$ cat config.mk
export PLATFORM = ihp-sg13g2
export DESIGN_NAME = amber_imem_loader
export DESIGN_NICKNAME = d
export VERILOG_FILES = /design/src/rtl/amber_imem_loader.sv
export SDC_FILE = /design/constraint.sdc
export NUM_CORES = 1
export LEC_CHECK = 0
export BUFFER_PORTS_ARGS = -buffer_cell sg13g2_buf_2
export CORE_ASPECT_RATIO = 1.5
export CORE_MARGIN = 17
export CORE_UTILIZATION = 50
export DETAILED_ROUTE_END_ITERATION = 8
export GPL_TIMING_DRIVEN = 1
export PLACE_DENSITY = 0.73
export SLEW_MARGIN = 20
export SYNTH_ARGS = -nofsm -noshare
export SYNTH_HDL_FRONTEND = slang
export SYNTH_SLANG_ARGS = --single-unit
$ cat constraint.sdc
create_clock -name iw_clk -period 2.5 [get_ports iw_clk]
set_clock_uncertainty 0.2 [all_clocks]
set_input_delay 0.25 -clock iw_clk [delete_from_list [all_inputs] [get_ports iw_clk]]
set_output_delay 0.25 -clock iw_clk [all_outputs]
set_load 0.005 [all_outputs]
$ cat src/rtl/amber_imem_loader.sv
// rtl/amber_imem_loader.sv - framed byte-stream loader that writes 24-bit words into amber imem
module amber_imem_loader #(
    parameter int ADDR_W  = 12,
    parameter int TIMEOUT = 1024
) (
    input  logic              iw_clk,
    input  logic              iw_rst_n,
    input  logic              iw_byte_valid,
    input  logic [7:0]        iw_byte,
    output logic              ow_byte_ready,
    output logic              ow_imem_we,
    output logic [ADDR_W-1:0] ow_imem_addr,
    output logic [23:0]       ow_imem_wdata,
    input  logic              iw_imem_gnt,
    output logic              ow_core_rst,
    output logic              ow_busy,
    output logic              ow_done,
    output logic              ow_err
);

    localparam int TW = (TIMEOUT > 1) ? $clog2(TIMEOUT + 1) : 1;

    typedef enum logic [2:0] {
        S_IDLE,
        S_HDR,
        S_DATA,
        S_CSUM,
        S_DONE,
        S_ERR
    } state_t;

    state_t            state, state_nx;
    logic [1:0]        idx, idx_nx;
    logic [23:0]       shreg, shreg_nx;
    logic [15:0]       cnt, cnt_nx;
    logic [7:0]        csum, csum_nx;
    logic [TW-1:0]     idle, idle_nx;
    logic              we_nx, core_rst_nx, done_nx, err_nx;
    logic [ADDR_W-1:0] addr_nx;
    logic [23:0]       wdata_nx;
    logic              accept;
    logic              timeout_hit;
    logic [15:0]       hdr_base;
    logic [15:0]       hdr_cnt;

    assign ow_byte_ready = !ow_imem_we;
    assign accept        = iw_byte_valid && ow_byte_ready;
    assign ow_busy       = state inside {S_HDR, S_DATA, S_CSUM};
    // The shift register holds ADDR_HI, ADDR_LO, CNT_HI when CNT_LO arrives.
    assign hdr_base      = shreg[23:8];
    assign hdr_cnt       = {shreg[7:0], iw_byte};
    assign timeout_hit   = (TIMEOUT != 0) && !accept && !ow_imem_we
                           && (idle == TW'(TIMEOUT - 1));

    always_ff @(posedge iw_clk or negedge iw_rst_n) begin
        if (!iw_rst_n) begin
            state         <= S_IDLE;
            idx           <= '0;
            shreg         <= '0;
            cnt           <= '0;
            csum          <= '0;
            idle          <= '0;
            ow_imem_we    <= 1'b0;
            ow_imem_addr  <= '0;
            ow_imem_wdata <= '0;
            ow_core_rst   <= 1'b1;
            ow_done       <= 1'b0;
            ow_err        <= 1'b0;
        end else begin
            state         <= state_nx;
            idx           <= idx_nx;
            shreg         <= shreg_nx;
            cnt           <= cnt_nx;
            csum          <= csum_nx;
            idle          <= idle_nx;
            ow_imem_we    <= we_nx;
            ow_imem_addr  <= addr_nx;
            ow_imem_wdata <= wdata_nx;
            ow_core_rst   <= core_rst_nx;
            ow_done       <= done_nx;
            ow_err        <= err_nx;
        end
    end

    always_comb begin
        state_nx    = state;
        idx_nx      = idx;
        shreg_nx    = shreg;
        cnt_nx      = cnt;
        csum_nx     = csum;
        idle_nx     = (accept || ow_imem_we) ? '0 : idle + 1'b1;
        we_nx       = ow_imem_we;
        addr_nx     = ow_imem_addr;
        wdata_nx    = ow_imem_wdata;
        core_rst_nx = ow_core_rst;
        done_nx     = ow_done;
        err_nx      = ow_err;

        case (state)
            S_HDR: begin
                if (accept) begin
                    shreg_nx = {shreg[15:0], iw_byte};
                    idx_nx   = idx + 1'b1;
                    if (idx == 2'd3) begin
                        idx_nx = '0;
                        if (hdr_cnt == 16'd0) begin
                            state_nx = S_ERR;
                            err_nx   = 1'b1;
                        end else begin
                            state_nx = S_DATA;
                            addr_nx  = ADDR_W'(hdr_base);
                            cnt_nx   = hdr_cnt;
                            csum_nx  = '0;
                        end
                    end
                end else if (timeout_hit) begin
                    state_nx = S_ERR;
                    err_nx   = 1'b1;
                end
            end
            S_DATA: begin
                if (ow_imem_we) begin
                    if (iw_imem_gnt) begin
                        we_nx   = 1'b0;
                        addr_nx = ow_imem_addr + 1'b1;
                        cnt_nx  = cnt - 1'b1;
                        if (cnt == 16'd1)
                            state_nx = S_CSUM;
                    end
                end else if (accept) begin
                    csum_nx  = csum ^ iw_byte;
                    shreg_nx = {shreg[15:0], iw_byte};
                    if (idx == 2'd2) begin
                        idx_nx   = '0;
                        wdata_nx = {shreg[15:0], iw_byte};
                        we_nx    = 1'b1;
                    end else begin
                        idx_nx = idx + 1'b1;
                    end
                end else if (timeout_hit) begin
                    // A partial word is simply dropped.
                    state_nx = S_ERR;
                    err_nx   = 1'b1;
                    idx_nx   = '0;
                end
            end
            S_CSUM: begin
                if (accept) begin
                    if (iw_byte == csum) begin
                        state_nx    = S_DONE;
                        done_nx     = 1'b1;
                        core_rst_nx = 1'b0;
                    end else begin
                        state_nx = S_ERR;
                        err_nx   = 1'b1;
                    end
                end else if (timeout_hit) begin
                    state_nx = S_ERR;
                    err_nx   = 1'b1;
                end
            end
            default: begin
                idle_nx = '0;
                if (accept && iw_byte == 8'hA5) begin
                    state_nx    = S_HDR;
                    idx_nx      = '0;
                    core_rst_nx = 1'b1;
                    done_nx     = 1'b0;
                    err_nx      = 1'b0;
                end
            end
        endcase
    end

endmodule

==> results.yml <==
timing:
  setup_tns_ns: 0
  slew_headroom_pct: 81.9
  fin_crit_sh_pct: 82.5
  setup_violations: 0
  final_max_slew_viol_count: 0
  worst_pin_slew_ns: 0.453
  rsz0062_at_grt: "false"
  drv_fanout: 1
  hold_viol_final: 0
  max_freq_mhz: 485
  fin_crit_ns: 2.06
routing:
  first_pass_iters: 4
  wl_metal4_um: 823
  vias_per_cell: 6.74
  drc: 0
  drt_iter0_markers: 239
  finalWirelength_mm: 17.2
  wl_metal3_mm: 7.03
  antenna_left: 0
  vias: 4204
  metal2_length_mm: 9.35
  wl_per_cell_um: 27.6
synthesis:
  yosysTopAreaCell: "dfrbpq_1"
  syn_area_per_cell_sq_um: 18.2
  netlist_instances: 531
  synth_top_area_share_pct: 50.6
  yosys_warnings: 1
  ys_seq_area_share_pct: 50.6
  ys.flop_type: "dfrbpq_1"
  syn_nets: 543
  synthTopCellsByArea: "dfrbpq_1 51%, mux2_1 7.9%, o21ai_1 6.7%"
  synth-seq-cells: 100
  ys_types: 37
  synthesis.area_sq_um: 9680
floorplanning:
  die_w_um: 148
  core_sq_um: 18800
  rows: 44
  io_pins: 54
  start_util_pct: 51.4
  dieHeight_um: 204
  taps: 0
  die_area_sq_um: 30200
power_and_ir_drop:
  comb_power_share_pct: 20.4
  pwr-share-clk_pct: 24.2
  finalPower_mw: 5.97
  p_leak_nw: 580
  p_int_mw: 4.50
  ir_drop_mv: 4.54
  powerDensity_nw_per_um2: 563
  pwr-share-seq_pct: 55.5
  power.switching_mw: 1.47
  swShare_pct: 24.6
global_routing:
  overflow: 0
  grt_start_max_net_pins: 17
  grt_pass1_vias: 4280
  grt_pass1_wl_mm: 27.4
  antenna_found_initial: 0
  grt_use_total_pct: 7.90
critical_path:
  cp-start-kind: "primary input"
  rr_startpoint: "ow_imem_we"
  critPathCapture: "ow_imem_addr[5]"
  reg2reg_depth: 7
  crit_arrival_ns: 2.03
  cp-startpoint: "iw_byte[6]"
  cp_max_fo: 8
  required_ns: 2.47
  rr_endpoint: "ow_imem_wdata[6]"
  critPathCaptureType: "register"
  crit_type: "primary input to register"
  r2r_slack_ns: 0.46
job:
  drv_cap: 0
final_layout:
  nFillCells: 1002
  drive_above_1_share_pct: 13.3
  fin_nets: 626
  n_antenna_cell: 0
  area_growth_pct: 9.54
clock_tree:
  clockRootBuffer: "buf_8"
  cts_buffers: 17
  cts_tree: "done"
  h-tree-depth: 4
  path_clk_slew_ns: 0.03
  cts_resized: 0
  cts.sinks: 100
  clock_path_buffers: 2
  clock_latency_ns: 0.29
status:
  outcome: "finished, violations left"
  failed_checks: "fanout limit"
hold_path:
  hold_class: "primary input to register"
placement:
  hpwlAfterDp_mm: 13.1
  io_buffers: 53
  gp_congestion: 0.505
state kept, by name (all words and copies together) (netlist names):
name           flops
idle              11
idx                2
ow_err             1
ow_core_rst        1
state              3
shreg             20
ow_imem_wdata     24
cnt               16
ow_imem_we         1
ow_done            1
ow_imem_addr      12
csum               8
layout by cell type, fill, tap and decap left out, drive strengths merged:
master and n:
nand2 34, o21ai 71, mux2 44, or2 4
nand4 15, and4 5, dfrbpq 100, nor2 36
dlygate4sd3 3, a21oi 32, or3 3, nand3b 5
and2 9, xor2 7, nand2b 23, buf 123
nor2b 4, or4 1, inv 33, xnor2 3
nor3 12, a221oi 1, a22oi 17, nor4 10
a21o 5, nand3 24
area by class of cell:
cell class                 instances  area (sq um)  area share, %
sequential                       100          4900           46.2
clock buffer                      17           749           7.07
timing repair buffer             109           914           8.63
clock inverter                    12          65.3          0.616
multi-input combinational        365          3860           36.4
inverter                          21           116           1.10
metrics by stage:
step	area [sq um]	utilization (%)	hold WS [ns]	setup slack, ns	std cells
final	10600	56.3	0.0234	0.437	624
after global routing	10600	56.3	0.00223	0.216	624
after CTS	10600	56.3	0.00619	0.377	624
after detailed placement	9740	51.7	0.0857	0.386	592
after global placement	9740	51.7	0.0826	0.388	592
after floorplan	9680	-	0.0720	1.03	531
kinds of logic after synthesis:
kind of cell,share of synthesized area (%)
flip-flops,50.6
multiplexers,8.29
AO/OA/AOI/OAI,12.4
AND/OR/NAND/NOR,17.7
buffers and inverters,9.52
XOR/XNOR,1.50
power groups by stage:
stage / Clock (mW) / Sequential, mW / Combinational [mW]
2_1_floorplan: 0 / 3.18 / 0.984
3_3_place_gp: 0 / 3.32 / 1.18
3_5_place_dp: 0 / 3.33 / 1.20
4_1_cts: 1.46 / 3.32 / 1.22
5_1_grt: 1.51 / 3.37 / 1.34
6_report: 1.44 / 3.31 / 1.21
critical path, stage by stage:
cell and delay (ns):
dlygate4sd3_1 0.36, buf_2 0.12, nor4_2 0.18, nand4_1 0.31, nand4_1 0.26, nand2_2 0.10
buf_1 0.14, buf_1 0.17, o21ai_1 0.08, a22oi_1 0.07
layer usage:
metal | vias to the layer above | part of all wire (%) | global-route usage, %
Metal1 | 2117 | - | -
Metal2 | 1963 | 54 | 20.7
Metal3 | 124 | 41 | 11.6
Metal4 | 0 | 4.8 | 0.359
Metal5 | - | 0 | 0
how the worst min path moves through the flow:
| stage | from | to | slack (ns) | cells past startpoint |
|---|---|---|---|---|
| 2_1_floorplan | cnt[9] | cnt[9] | 0.07 | 2 |
| 3_3_place_gp | ow_err | ow_err | 0.08 | 2 |
| 3_5_place_dp | ow_err | ow_err | 0.09 | 2 |
| 4_1_cts | iw_byte[2] | csum[2] | 0.006 | 3 |
| 5_1_grt | iw_byte[2] | ow_imem_wdata[2] | 0.002 | 2 |
| 6_report | iw_byte[7] | csum[7] | 0.02 | 3 |
cell usage after synthesis (6+ instances only):
cell      number
nor3_1         8
dfrbpq_1     100
buf_8          7
nand3_1       24
buf_2          9
mux2_1        42
o21ai_1       71
buf_16         8
buf_4          6
a21oi_1       32
nand4_1       15
nand2_1       32
xor2_1         7
inv_1         20
nor2_1        36
buf_1         15
a22oi_1       17
and2_1         8
nand2b_1      23
nor4_1         9
repair_timing:
item / in CTS / in global routing
setup buffers: 0 / 0
endpoints found under the hold margin: 5 / 0
hold buffers: 3 / 0
Power figures use the tool's default switching activity.
